[src/rtl/i2s_pkg.sv]
// Shared I2S constants, stereo sample layout and a saturating increment helper.
package i2s_pkg;

  localparam int FRAME_BITS    = 64;
  localparam int CH_BITS       = 32;
  localparam int SAMPLE_PAIR_W = 48;
  localparam int CH_W          = SAMPLE_PAIR_W / 2;
  localparam int BIT_CNT_W     = $clog2(FRAME_BITS);

  // left occupies the upper half so the struct lines up with data[47:24]
  typedef struct packed {
    logic [CH_W-1:0] left;
    logic [CH_W-1:0] right;
  } i2s_sample_t;

  function automatic logic [15:0] sat_inc16(input logic [15:0] v);
    return (&v) ? v : v + 16'd1;
  endfunction

endpackage

[src/rtl/i2s_clk_div.sv]
// Bit-clock generator: registered bclk plus single-cycle rise/fall strobes,
// all in the clk domain. Strobes mark the cycle whose clock edge moves bclk.
module i2s_clk_div #(
  parameter int CLK_DIV = 8
) (
  input  logic clk,
  input  logic reset,
  output logic o_bclk,
  output logic o_rise,
  output logic o_fall
);

  logic [7:0] r_div;
  logic       r_bclk;
  logic       w_tc;

  assign w_tc = (r_div == 8'(CLK_DIV - 1));

  always_ff @(posedge clk) begin
    if (!reset) begin
      r_div  <= 8'd0;
      r_bclk <= 1'b0;
    end else if (w_tc) begin
      r_div  <= 8'd0;
      r_bclk <= ~r_bclk;
    end else begin
      r_div <= r_div + 8'd1;
    end
  end

  assign o_bclk = r_bclk;
  assign o_rise = w_tc & ~r_bclk;
  assign o_fall = w_tc & r_bclk;

endmodule

[src/rtl/i2s_master.sv]
// I2S master: 64-bit frames, one-bit-delayed MSB-first stereo, tx/rx valid-ready.
// Defining I2S_MASTER_ERR_CNT_EN adds saturating underflow/overflow counters.
module i2s_master
  import i2s_pkg::*;
#(
  parameter int CLK_DIV  = 8,
  parameter int SAMPLE_W = 24
) (
  input  logic                     clk,
  input  logic                     reset,
  input  logic                     i_tx_valid,
  output logic                     o_tx_ready,
  input  logic [SAMPLE_PAIR_W-1:0] i_tx_data,
  output logic                     o_rx_valid,
  input  logic                     i_rx_ready,
  output logic [SAMPLE_PAIR_W-1:0] o_rx_data,
  output logic                     o_bclk,
  output logic                     o_lrclk,
  output logic                     o_sdata,
  input  logic                     i_sdata
`ifdef I2S_MASTER_ERR_CNT_EN
  ,
  output logic [15:0]              o_underflow_count,
  output logic [15:0]              o_overflow_count
`endif
);

  localparam int                 RX_CAP   = (SAMPLE_W < CH_W) ? SAMPLE_W : CH_W;
  localparam logic [4:0]         SW5      = 5'(SAMPLE_W);
  localparam logic [4:0]         RX_MAX   = 5'(RX_CAP);
  localparam logic [BIT_CNT_W-1:0] LAST_BIT = BIT_CNT_W'(CH_BITS + SAMPLE_W);

  logic                 w_bclk;
  logic                 w_rise;
  logic                 w_fall;
  logic [BIT_CNT_W-1:0] r_bit;
  logic [BIT_CNT_W-1:0] w_nbit;
  logic                 r_lrclk;
  logic                 r_sdata;
  logic                 r_tx_ready;
  logic                 r_active;
  i2s_sample_t          r_tx;
  i2s_sample_t          r_rx_sh;
  i2s_sample_t          w_rx_nxt;
  i2s_sample_t          r_rx_data;
  logic                 r_rx_valid;
  logic                 w_tx_slot;
  logic                 w_rx_slot;
  logic                 w_rx_done;
  logic [4:0]           w_rx_idx;

  i2s_clk_div #(.CLK_DIV(CLK_DIV)) u_clk_div (
    .clk    (clk),
    .reset  (reset),
    .o_bclk (w_bclk),
    .o_rise (w_rise),
    .o_fall (w_fall)
  );

  // tx decisions look at the bit being entered, rx at the bit currently on the wire
  assign w_nbit    = r_bit + 1'b1;
  assign w_tx_slot = (w_nbit[4:0] != 5'd0) && (w_nbit[4:0] <= SW5);
  assign w_rx_slot = r_active && (r_bit[4:0] != 5'd0) && (r_bit[4:0] <= RX_MAX);
  assign w_rx_idx  = 5'(CH_W) - r_bit[4:0];
  assign w_rx_done = w_rise && r_active && (r_bit == LAST_BIT);

  always_comb begin
    w_rx_nxt = r_rx_sh;
    if (w_rise && w_rx_slot) begin
      if (r_bit[5]) w_rx_nxt.right[w_rx_idx] = i_sdata;
      else          w_rx_nxt.left[w_rx_idx]  = i_sdata;
    end
  end

  always_ff @(posedge clk) begin
    if (!reset) begin
      r_bit      <= '1;
      r_lrclk    <= 1'b1;
      r_sdata    <= 1'b0;
      r_tx_ready <= 1'b0;
      r_active   <= 1'b0;
      r_tx       <= '0;
    end else begin
      r_tx_ready <= w_fall && (w_nbit == '0);
      if (w_fall) begin
        r_active <= 1'b1;
        r_bit    <= w_nbit;
        r_lrclk  <= w_nbit[5];
        if (w_tx_slot) begin
          if (w_nbit[5]) begin
            r_sdata    <= r_tx.right[CH_W-1];
            r_tx.right <= {r_tx.right[CH_W-2:0], 1'b0};
          end else begin
            r_sdata   <= r_tx.left[CH_W-1];
            r_tx.left <= {r_tx.left[CH_W-2:0], 1'b0};
          end
        end else begin
          r_sdata <= 1'b0;
        end
      end else if (r_tx_ready) begin
        // underflow sends a silent frame
        r_tx <= i_tx_valid ? i2s_sample_t'(i_tx_data) : '0;
      end
    end
  end

  always_ff @(posedge clk) begin
    if (!reset) begin
      r_rx_sh    <= '0;
      r_rx_data  <= '0;
      r_rx_valid <= 1'b0;
    end else begin
      r_rx_sh <= w_rx_nxt;
      if (w_rx_done) begin
        r_rx_data  <= w_rx_nxt;
        r_rx_valid <= 1'b1;
      end else if (r_rx_valid && i_rx_ready) begin
        r_rx_valid <= 1'b0;
      end
    end
  end

`ifdef I2S_MASTER_ERR_CNT_EN
  logic [15:0] r_uf_cnt;
  logic [15:0] r_of_cnt;

  always_ff @(posedge clk) begin
    if (!reset) begin
      r_uf_cnt <= 16'd0;
      r_of_cnt <= 16'd0;
    end else begin
      if (r_tx_ready && !i_tx_valid)
        r_uf_cnt <= sat_inc16(r_uf_cnt);
      // a handshake completing in the same cycle is not an overflow
      if (w_rx_done && r_rx_valid && !i_rx_ready)
        r_of_cnt <= sat_inc16(r_of_cnt);
    end
  end

  assign o_underflow_count = r_uf_cnt;
  assign o_overflow_count  = r_of_cnt;
`endif

  assign o_tx_ready = r_tx_ready;
  assign o_rx_valid = r_rx_valid;
  assign o_rx_data  = r_rx_data;
  assign o_bclk     = w_bclk;
  assign o_lrclk    = r_lrclk;
  assign o_sdata    = r_sdata;

endmodule
[config.mk]
export PLATFORM = asap7
export DESIGN_NAME = i2s_master
export DESIGN_NICKNAME = d
export VERILOG_FILES = /design/src/rtl/i2s_pkg.sv /design/src/rtl/i2s_clk_div.sv /design/src/rtl/i2s_master.sv
export SDC_FILE = /design/constraint.sdc
export NUM_CORES = 1
export LEC_CHECK = 0
export BUFFER_PORTS_ARGS = -buffer_cell BUFx2_ASAP7_75t_R
export CORE_MARGIN = 1
export CORE_UTILIZATION = 55
export CORNER = TC
export CTS_BUF_LIST = BUFx4_ASAP7_75t_R BUFx8_ASAP7_75t_R
export DETAILED_ROUTE_END_ITERATION = 10
export GPL_TIMING_DRIVEN = 0
export PLACE_DENSITY = 0.78
export SETUP_SLACK_MARGIN = 40.0
export SKIP_LAST_GASP = 1
export SLEW_MARGIN = 10
export SYNTH_ARGS = -nofsm -noshare
export SYNTH_HDL_FRONTEND = slang
export SYNTH_SLANG_ARGS = --single-unit
export TNS_END_PERCENT = 5
[constraint.sdc]
# times in ps, capacitances in fF
create_clock -name clk -period 840 [get_ports clk]
set_clock_uncertainty 20 [all_clocks]
set_input_delay 84 -clock clk [delete_from_list [all_inputs] [get_ports clk]]
set_output_delay 84 -clock clk [all_outputs]
set_load 2 [all_outputs]
# --- Word level (Yosys, flattened, before mapping) ---
# Index checks and enable logic that the tools add are counted.
totals:
  register_bits: 164
  output_inout_bits: 53
classes:
  n_addsub: 3
  order_cmp: 4
  eq_ne: 5
  muxes: 17
  bitwise: 4
  n_reduce_logical: 17
op_table:
  columns: ["op", "count"]
  rows:
  - ["48-bit two-way mux", 5]
  - ["24-bit two-way mux", 4]
  - ["24-bit bitwise mux", 2]
  - ["5-bit less-or-equal comparator (second input constant)", 2]
  - ["5-bit nonzero test", 2]
  - ["1-bit logical AND", 9]
  - ["8-bit by 1-bit adder with 8-bit output (second input constant)", 1]
  - ["8-bit by 3-bit equality test with 1-bit output (second input constant)", 1]
  - ["6-bit by 1-bit adder with 6-bit output (second input constant)", 1]
  - ["6-bit equality test (second input constant)", 1]
  - ["6-bit logical NOT", 1]
  - ["5-bit by 6-bit less-than comparator with 1-bit output (second input constant)", 1]
  - ["3-bit AND reduction", 2]
  - ["1-bit demux with 5-bit select", 1]
  - ["5-bit by 1-bit >= comparator with 1-bit output (second input constant)", 1]
  - ["1-bit two-way mux", 5]
  - ["5-bit subtractor (first input constant)", 1]
  - ["2-bit by 1-bit inequality test with 1-bit output (second input constant)", 2]
  - ["2-bit nonzero test", 2]
  - ["1-bit bitwise AND", 2]
  - ["2-bit inequality test (second input constant)", 1]
  - ["1-bit inverter", 2]
  - ["2-bit OR reduction", 1]

# --- Logic depth before layout (Yosys ltp) ---
# Gate-level depths: netlist (run 1).
depth:
  depth_word: 8
  mapped_depth: 9
  ltp_nobuf: 5

# --- Cells and area by module ---
# A second synthesis (run 1) with hierarchy kept.
hier_totals:
  hier_cells: 820
  area_unflattened_um2: 107.907
modules_own_cells:
  columns: ["mod", "instances", "cells_each", "area_each_um2"]
  rows:
  - ["i2s_master", 1, 777, 101.827]
  - ["i2s_clk_div", 1, 43, 6.080]

# --- Worst setup path after synthesis (run 1) ---
# Ideal clock, no wire load.
synth_timing:
  path_kind: "reg-to-reg"
  start: "register u_clk_div.r_div[0]"
  end: "register r_tx[31] in the netlist's numbering"
  setup_time_ps: 20.1
  arrival_ps: 281.4
  required_time_ps: 799.9
  slack_ps: 518.5
  stages_incl_launch_ff: 8
  path_buffers: 2
  period_less_slack_ps: 321.5
  cell_sequence: "DFFHQNx1 > OR3x1 > OR5x1 > OA22x2 > BUFx6f > BUFx12f > NAND2x1 > OA211x2"
synth_between:
  elab_chain_len: 4
  elab_cells_between_ends: 7
synth_rtl:
  columns: ["element", "line", "source"]
  rows:
  - ["start, declared", "i2s_clk_div.sv:13", "logic [7:0] r_div;"]
  - ["start signal, assigned", "i2s_clk_div.sv:27", "r_div <= r_div + 8'd1;"]
  - ["8-bit by 3-bit equality test with 1-bit output (*)", "i2s_clk_div.sv:17", "assign w_tc = (r_div == 8'(CLK_DIV - 1));"]
  - ["1-bit bitwise AND (*)", "i2s_clk_div.sv:33", "assign o_fall = w_tc & r_bclk;"]
  - ["2-bit by 1-bit inequality test with 1-bit output (no source line) (tied with other cells)", null, null]
  - ["3-bit AND reduction (no source line)", null, null]
  - ["end signal, assigned", "i2s_master.sv:102", "r_tx <= i_tx_valid ? i2s_sample_t'(i_tx_data) : '0;"]
  - ["end, declared", "i2s_master.sv:42", "i2s_sample_t r_tx;"]
# Mark *: on every way between the ends. The rest lies on a longest branch, timed or not.
# A chain may end at the register's enable or synchronous reset.

# --- Worst setup path in the final report (run 1) ---
layout_timing:
  start: "register u_clk_div.r_div[0]"
  end: "register r_tx[44] in the netlist's numbering"
# The elaborated chain is that of the path after synthesis.

==> out/qor.txt, run 1 <==
DRT Wirelength -> 2120 µm
FMAX -> 2.88 GHz
Footprint of the multi-input gates -> 53.2 µm²
Filler cells -> 1,093
Worst setup path end -> r_tx[44]
Startpoint Class -> flip-flop
Global-route wire length before repair -> 3420 µm
Die height -> 16.3 µm
GRT Residual Overflow -> 0
Distinct cells, synth -> 31
Crit path arrival time -> 399 ps
DRT M2 WL -> 876 µm
Sequential area share after synthesis -> 0.422
Starting Density -> 0.561
WP depth -> 6
Die area -> 264 µm²
Row count -> 52
Worst reg2reg startpoint -> u_clk_div.r_div[0]
Later-pin clock latency in the skew report -> 79 ps
Syn nets -> 937
Clock buffer depth -> 2
Routability Congestion -> 0.553
Nets@finish -> 1,058
CTS tree -> done
Cells after Synth -> 884
Max-slew violation count -> 0
WL/cell -> 1.89 µm
Top Layer Used -> M5
DP Wirelength -> 1550 µm
Worst flop-to-flop path endpoint -> r_tx[44]
Inst Count DP -> 1,090
Final period util -> 0.413
Slew HR -> 0.704
Critical-path cell list -> OR3x1 > OR4x1 > BUFx2 > AND3x1 > AO21x1 > OA211x2
Die X -> 16.3 µm
Largest net degree at the start of global routing -> 17
Slowest cell on the critical path -> DFFHQNx1
Status -> completed
Setup violations, final -> 0
Bufs and invs on worst path -> 1
Avg Cell Area, Syn -> 0.127 µm²
DRC viols -> 0
Reg2Reg Depth -> 6
Worst path max stage delay -> 72 ps
Setup TNS Final -> 0 ps
Postcts setup bufs -> 0
Leakage power -> 130 nW
HP Class -> primary input to flip-flop
H-tree depth -> 4
First-pass DRT Iterations -> 4
Reg2reg setup slack -> 493 ps
GRT Total Usage -> 0.0980
Core area -> 199 µm²
Top delay family on crit path -> simple AND/OR/NAND/NOR gates
WHS -> 13.8 ps
Cts repair resizes -> 0
TritonCTS buffer count -> 17
DRT iter0 DRCs -> 210
Crit Path Category -> flip-flop to flip-flop
CTS root buffer -> BUFx4
Post-synthesis register bit count -> 162
Non-Filler Instances -> 1,122
Power Density -> 3300 mW/mm²
Sink Count -> 162
Diodes inserted -> 0
Hold Violations, Final -> 0
I/O Buffers -> 102
Critical Path Fanout Max -> 10
Overall power -> 417 µW
Crit. End Element -> flip-flop
Synthesized area -> 112 µm²
Area delta synth->final -> 13.3%
Maximum VDD drop -> 1.11 mV
Vias in the first global route -> 7,189
Share of layout cells above drive strength 1 -> 0.369
WL M3 -> 968 µm
Unrepaired setup endpoints after global routing -> no
Most frequent cells in the layout -> BUFx2 (162), DFFHQNx1 (162), INVx1 (112)
I/O pin total -> 106
Max-cap violations -> 0
Start point of the critical path -> u_clk_div.r_div[0]
Via Count -> 7,908
Antenna Nets Post-Route -> 0
Final min period -> 347 ps
Worst slew pin tran -> 94.6 ps
FF+latch area -> 47.2 µm²
Hold_buf cts -> 0
Yosys warning total -> 1
Vias/cell -> 7.05
Worst endpoint required time -> 891 ps
Final core occ -> 0.635
Clock Pin Slew Worst Setup and Hold Paths -> 18 ps
DR WL M4 -> 221 µm
[metrics by stage]
step                      worst slack [ps]  area (µm²)
after floorplan                        519         112
after global placement                 498         122
after detailed placement               499         122
after CTS                              495         127
after global routing                   485         127
final                                  493         127
[power breakdown]
| part | internal (mW) | switching [mW] | leakage (nW) |
|---|---|---|---|
| logic | 0.00865 | 0.00914 | 88.9 |
| registers | 0.228 | 0.000581 | 35.4 |
| clock network | 0.0828 | 0.0877 | 5.69 |
| total | 0.320 | 0.0975 | 130 |
[registers in the layout, indices dropped and copies added, names as in the netlist]
register and count:
o_tx_ready 1, o_rx_valid 1, r_active 1, o_sdata 1
u_clk_div.o_bclk 1, r_rx_sh 47, r_bit 6, r_tx 48
o_rx_data 48, u_clk_div.r_div 8
[per-layer routing]
metal,GRT usage,vias up
M7,0,-
M6,0,0
M5,0.0243,0
M4,0.0329,62
M3,0.182,401
M2,0.241,4202
M1,-,3243
[tightest hold or removal path: stages]
cell	delay [ps]
BUFx2	13
NOR2x1	8
OA21x2	22
[worst min-delay path by stage]
stage | start | endpoint | slack, ps | cells after the start
after floorplan | r_rx_sh[9] | o_rx_data[9] | 31 | 1
after global placement | r_rx_sh[1] | o_rx_data[1] | 35 | 1
after detailed placement | r_rx_sh[26] | o_rx_data[26] | 35 | 1
after CTS | i_rx_ready | o_rx_valid | 12 | 3
after global routing | i_rx_ready | o_rx_valid | 10 | 3
final | i_rx_ready | o_rx_valid | 14 | 3
[Yosys cell counts (all sizes together)]
| master | count | area (µm²) |
|---|---|---|
| OR5 | 4 | 0.467 |
| NAND2 | 35 | 3.06 |
| AND4 | 10 | 1.02 |
| AO21 | 82 | 7.17 |
| OR3 | 33 | 2.89 |
| OR4 | 8 | 0.816 |
| BUF | 78 | 6.39 |
| INV | 113 | 4.97 |
| NOR2 | 29 | 2.54 |
| AO22 | 1 | 0.131 |
| XOR2 | 3 | 0.481 |
| OA21 | 84 | 8.57 |
| DFFHQN | 162 | 47.2 |
| OR2 | 3 | 0.262 |
| AND2 | 14 | 1.22 |
| OA211 | 51 | 5.95 |
| XNOR2 | 6 | 0.962 |
| NOR3 | 1 | 0.160 |
| NAND3 | 3 | 0.481 |
| AND5 | 4 | 0.642 |
| AND3 | 79 | 6.91 |
| OAI21 | 31 | 3.62 |
| AOI21 | 48 | 5.60 |
| OAI22 | 1 | 0.146 |
| OA22 | 1 | 0.146 |
[logic make-up (layout without fill, tap and decap cells)]
family,Yosys count,in the layout,share of synthesized area
AO/OA/AOI/OAI,299,299,0.280
AND/OR/NAND/NOR,223,223,0.183
buffers and inverters,191,325,0.102
flip-flops,162,162,0.422
XOR/XNOR,9,9,0.0129
[layout make-up]
type / count / area share
buffer: 78 / 0.0504
clock buffer: 20 / 0.0265
clock inverter: 12 / 0.00794
inverter: 113 / 0.0392
multi-input combinational: 531 / 0.420
sequential: 162 / 0.373
tap: 104 / 0.0239
timing repair buffer: 102 / 0.0587
Power figures use the tool's default switching activity.
==> inputs of run 2 (changes only) <==
Clock period 840 ps to 330 ps, I/O delays scaled along.
==> run 2 against run 1 <==
  * Non-clock buffer count is 60 higher
  * Critical endpoint is now r_tx[10]
  * Largest power group unchanged
  * Worst setup slack worse by 480 ps
  * Via count grew 4.3%
  * Fmax grew 9.3%
==> out/qor.txt, run 2 (synthesis gave the netlist of run 1 again) <==
Status -> completed
Sink Count -> 162 (unchanged)
Diodes inserted -> 0 (unchanged)
Core area -> 199 µm² (unchanged)
TritonCTS buffer count -> 17 (unchanged)
Vias in the first global route -> 7,603 (+5.8%)
Slew HR -> 0.707 (+0.00304)
Most frequent cells in the layout -> BUFx2 (183), DFFHQNx1 (161), INVx1 (110)
Crit path arrival time -> 373 ps (-26 ps)
Worst endpoint required time -> 385 ps (-507 ps)
DP Worst Slack -> -11.9 ps (-510 ps)
DRC viols -> 0 (unchanged)
Power Density -> 8070 mW/mm² (+140%)
GRT Total Usage -> 0.102 (+0.00438)
Final period util -> 0.963 (+0.550)
Startpoint Class -> flip-flop
H-tree depth -> 4 (unchanged)
I/O Buffers -> 102 (unchanged)
Clock buffer depth -> 2 (unchanged)
Unrepaired setup endpoints after global routing -> yes
Row count -> 52 (unchanged)
DRT M2 WL -> 900 µm (+2.7%)
Nets@finish -> 1,118 (+5.7%)
WL M3 -> 1020 µm (+5.2%)
Area delta synth->final -> 20.0%
Overall power -> 1.08 mW (+160%)
Setup TNS Final -> 0 ps (unchanged)
Max-slew violation count -> 0 (unchanged)
Crit. End Element -> flip-flop
Leakage power -> 143 nW (+9.9%)
Share of layout cells above drive strength 1 -> 0.413 (+0.0434)
Critical Path Fanout Max -> 6 (-4)
Setup ws final -> 12.3 ps (-481 ps)
Maximum VDD drop -> 4.35 mV (+290%)
Vias/cell -> 6.98 (-0.99%)
Die area -> 264 µm² (unchanged)
Starting Density -> 0.561 (unchanged)
DR WL M4 -> 223 µm (+0.90%)
I/O pin total -> 106 (unchanged)
DP Wirelength -> 1550 µm (about the same)
Routability Congestion -> 0.555 (+0.27%)
DRT Wirelength -> 2200 µm (+3.6%)
Filler cells -> 1,056 (-3.4%)
Final min period -> 318 ps (-29.5 ps)
Hold Violations, Final -> 0 (unchanged)
Crit Path Category -> flip-flop to flip-flop
Clock Pin Slew Worst Setup and Hold Paths -> 21 ps (+3 ps)
WHS -> 3.65 ps (-10.2 ps)
CTS tree -> done
HP Class -> primary input to flip-flop
Worst slew pin tran -> 93.7 ps (-0.972 ps)
Largest net degree at the start of global routing -> 17 (unchanged)
GRT Residual Overflow -> 0 (unchanged)
Setup violations, final -> 0 (unchanged)
Later-pin clock latency in the skew report -> 80 ps (+2 ps)
Max-cap violations -> 0 (unchanged)
DRT iter0 DRCs -> 230 (+9.5%)
Die X -> 16.3 µm (unchanged)
First-pass DRT Iterations -> 4 (unchanged)
Antenna Nets Post-Route -> 0 (unchanged)
Die height -> 16.3 µm (unchanged)
Top Layer Used -> M5
CTS root buffer -> BUFx4
WL/cell -> 1.86 µm (-1.6%)
Global-route wire length before repair -> 3570 µm (+4.5%)
Commonest non-fill, non-tap cell in the layout -> BUFx2
FMAX -> 3.15 GHz (+9.3%)
Via Count -> 8,248 (+4.3%)
## run 2: through the flow
| step | utilization | instance area [µm²] | instances |
|---|---|---|---|
| 6_report | 0.673 | 134 | 1182 |
| 2_1_floorplan | - | 112 | 884 |
| 3_5_place_dp | 0.613 | 122 | 1090 |
| 5_1_grt | 0.673 | 134 | 1182 |
| 3_3_place_gp | 0.613 | 122 | 1090 |
| 4_1_cts | 0.672 | 134 | 1180 |
## run 2: worst paths after layout
kind / from / end / slack [ps] / cells past startpoint
max: u_clk_div.r_div[7] / r_tx[10] / 12 / 8
min reg2reg: r_rx_sh[6] / o_rx_data[6] / 31 / 1
max reg2reg: u_clk_div.r_div[7] / r_tx[10] / 12 / 8
min: i_tx_data[0] / r_tx[0] / 4 / 5
## run 2: metal layers
layer	up-vias	global-route usage
M3	457	0.196
M7	-	0
M5	0	0.0250
M1	3363	-
M6	0	0
M2	4370	0.247
M4	58	0.0324
## run 2: layout make-up
cell class,instances,area [µm²],share of cell area
clock inverter,14,2.52,0.0188
multi-input combinational,531,53.6,0.399
inverter,113,5.00,0.0373
timing repair buffer,162,12.5,0.0935
clock buffer,18,3.00,0.0224
sequential,162,47.3,0.352
tap,104,3.03,0.0226
buffer,78,7.22,0.0538
## run 2: power by group
group / switching (mW) / internal (mW) / total, mW / leakage (nW)
Clock: 0.247 / 0.201 / 0.448 / 5.90
Combinational: 0.0255 / 0.0280 / 0.0535 / 101
Sequential: 0.00110 / 0.580 / 0.581 / 35.4
## run 2: what timing repair did
action,4_1_cts,5_1_grt
hold endpoints to repair,43,1
pin swaps,10,7
cloned,3,0
setup buffers,24,1
resized for setup,39,2
hold buffers,31,1
endpoints found under the setup margin,149,149
## run 2: worst max-delay path, stage by stage (launching register included)
cell      delay (ps)
DFFHQNx1          58
AND5x2            52
AND3x1            28
BUFx3             25
OAI22x1           21
BUFx6f            27
BUFx6f            19
OA211x2           34
OA21x2            24
==> inputs of run 3 (changes only) <==
Settings changed: CORE_MARGIN 1 to default, CORE_UTILIZATION 55 to 54, PLACE_DENSITY 0.78 to 0.79.
Clock period 330 ps to 260 ps, I/O delays scaled along.
==> run 3 against run 2 <==
  * The flow now finishes with violations (setup timing)
  * Via count rose by 2.5%
  * Register-to-register slack worse by 71 ps
  * Combinational power is 45% higher
  * Critical path depth did not move
  * Clock-buffer cell count is 1 higher
  * Sequential cell count is the same
  * Non-clock buffer count increased by 32
==> out/qor.txt, run 3 (synthesis gave the netlist of run 1 again) <==
Crit path arrival time -> 372 ps (about the same)
Setup ws final -> -58.8 ps (-71.1 ps)
Filler cells -> 1,040 (-1.5%)
Slew HR -> 0.702 (-0.00497)
Slowest cell on the critical path -> DFFHQNx2
Unrepaired setup endpoints after global routing -> yes
Vias/cell -> 6.95 (-0.39%)
Core area -> 206 µm² (+3.1%)
GRT Residual Overflow -> 0 (unchanged)
Top delay family on crit path -> simple AND/OR/NAND/NOR gates
Share of layout cells above drive strength 1 -> 0.438 (+0.0250)
FMAX -> 3.14 GHz (-0.33%)
FF+latch area -> 47.3 µm² (about the same)
Leakage power -> 146 nW (+2.4%)
Die X -> 16.4 µm (+0.81%)
WL/cell -> 1.89 µm (+1.5%)
DRT Wirelength -> 2290 µm (+4.4%)
Global-route wire length before repair -> 3660 µm (+2.4%)
Final Instance Area -> 136 µm² (+1.6%)
Maximum VDD drop -> 3.87 mV (-11%)
Sink Count -> 162 (unchanged)
Row count -> 53 (+1.9%)
Bufs and invs on worst path -> 3 (unchanged)
Diodes inserted -> 0 (unchanged)
Failing checks -> setup timing
Power Density -> 10,200 mW/mm² (+26%)
Worst slew pin tran -> 95.3 ps (+1.59 ps)
Clock Pin Slew Worst Setup and Hold Paths -> 19 ps (-2 ps)
Die area -> 269 µm² (+1.6%)
DRT iter0 DRCs -> 196 (-15%)
Critical-path cell list -> AND5x2 > AND3x1 > BUFx3 > OAI22x1 > BUFx6f > BUFx12f > OA211x2 > OA21x2
Max-slew violation count -> 0 (unchanged)
Comb pwr share -> 0.056 (+0.007)
Commonest non-fill, non-tap cell in the layout -> BUFx2
DP Wirelength -> 1560 µm (+0.55%)
Vias in the first global route -> 7,645 (+0.55%)
I/O pin total -> 106 (unchanged)
Starting Density -> 0.544 (-0.0168)
Area delta synth->final -> 21.8%
HP Class -> primary input to flip-flop
DRC viols -> 0 (unchanged)
Later-pin clock latency in the skew report -> 80 ps (about the same)
Footprint of the multi-input gates -> 54.0 µm² (+0.71%)
Switch Pwr -> 337 µW (+23%)
Net Sw Frac -> 0.244 (-0.00885)
Worst endpoint required time -> 314 ps (-71 ps)
H-tree depth -> 4 (unchanged)
First-pass DRT Iterations -> 4 (unchanged)
Post-DP Area -> 122 µm² (about the same)
Clock buffer depth -> 2 (unchanged)
Crit. End Element -> flip-flop
Routability Congestion -> 0.561 (+1.1%)
Critical Path Fanout Max -> 10 (+4)
Clock power frac -> 0.410 (-0.003)
Flop pwr share -> 0.534 (-0.003)
CTS root buffer -> BUFx4
Int Power -> 1.05 mW (+29%)
Antenna Nets Post-Route -> 0 (unchanged)
Setup violations, final -> 154 (+154)
Most frequent cells in the layout -> BUFx2 (214), DFFHQNx1 (160), INVx1 (109)
Nets@finish -> 1,150 (+2.9%)
CTS tree -> done
Crit Path Category -> flip-flop to flip-flop
Max-cap violations -> 0 (unchanged)
Largest net degree at the start of global routing -> 17 (unchanged)
Via Count -> 8,452 (+2.5%)
I/O Buffers -> 102 (unchanged)
GRT Total Usage -> 0.104 (+0.00176)
Final period util -> 1.23 (+0.263)
Final min period -> 319 ps (+1.07 ps)
TritonCTS buffer count -> 17 (unchanged)
Startpoint Class -> flip-flop
Status -> complete, but fails checks
WHS -> 4.75 ps (+1.10 ps)
Hold Violations, Final -> 0 (unchanged)
Die height -> 16.4 µm (+0.81%)
Worst path max stage delay -> 61 ps (+3 ps)
==> run 3: changes by cell type in the layout (fill, tap and decap cells not counted), sizes merged <==
cell,before,now
BUF,258,291
CKINVDC,5,1
INV,122,125
==> run 3: metrics by stage <==
step | utilization | setup TNS [ps] | worst slack, ps | total power, mW | std cells
after floorplan | - | -6162 | -55.4 | 0.805 | 884
after CTS | 0.650 | -6910 | -55.5 | 1.38 | 1198
after global placement | 0.595 | -9509 | -78.9 | 0.825 | 1092
after detailed placement | 0.595 | -9672 | -81.2 | 0.825 | 1092
after global routing | 0.663 | -7769 | -63.8 | 1.41 | 1216
final | 0.663 | -6861 | -58.8 | 1.38 | 1216
==> run 3: path summary, 6_finish.rpt <==
check	from	endpoint	slack, ps	cells past startpoint
worst max-delay path	u_clk_div.r_div[5]	r_tx[9]	-59	8
worst min-delay path	i_tx_data[38]	r_tx[38]	5	5
worst max register to register	u_clk_div.r_div[5]	r_tx[9]	-59	8
worst min register to register	r_rx_sh[9]	o_rx_data[9]	32	1
==> run 3: repair_timing <==
item,CTS,global route
resized for setup,24,29
setup buffers,13,12
pin swaps,8,10
hold buffers,58,5
cloned,3,1
endpoints found under the hold margin,68,5
endpoints found under the setup margin,160,207
==> run 3: area by class of cell <==
cell class,instances,share of cell area
plain buffers,78,0.0524
repair buffers,194,0.110
flip-flops and latches,162,0.347
well taps,106,0.0227
clock buffers,19,0.0239
clock inverters,13,0.0108
inverters,113,0.0369
multi-input cells,531,0.396
==> run 3: worst reg2reg max path, delay by kind of cell (launching register included) <==
| family | cells | stage delay, ps |
|---|---|---|
| and+or+nand+nor | 2 | 82 |
| AOI/OAI and AO/OA | 3 | 78 |
| buffers and inverters | 3 | 72 |
| DFF | 1 | 61 |
==> run 3: power groups by stage <==
stage | sequential (mW) | clock (mW) | combinational, mW
after floorplan | 0.767 | 0 | 0.0378
after global placement | 0.767 | 0 | 0.0572
after detailed placement | 0.767 | 0 | 0.0575
after CTS | 0.739 | 0.571 | 0.0735
after global routing | 0.737 | 0.593 | 0.0807
final | 0.739 | 0.567 | 0.0775
==> run 3: routing by layer <==
| metal | track usage | wire length, µm | vias up |
|---|---|---|---|
| M1 | - | - | 3427 |
| M2 | 0.248 | 898 | 4464 |
| M3 | 0.202 | 1090 | 495 |
| M4 | 0.0332 | 245 | 66 |
| M5 | 0.0267 | 56 | 0 |
| M6 | 0 | 0 | 0 |
| M7 | 0 | 0 | - |
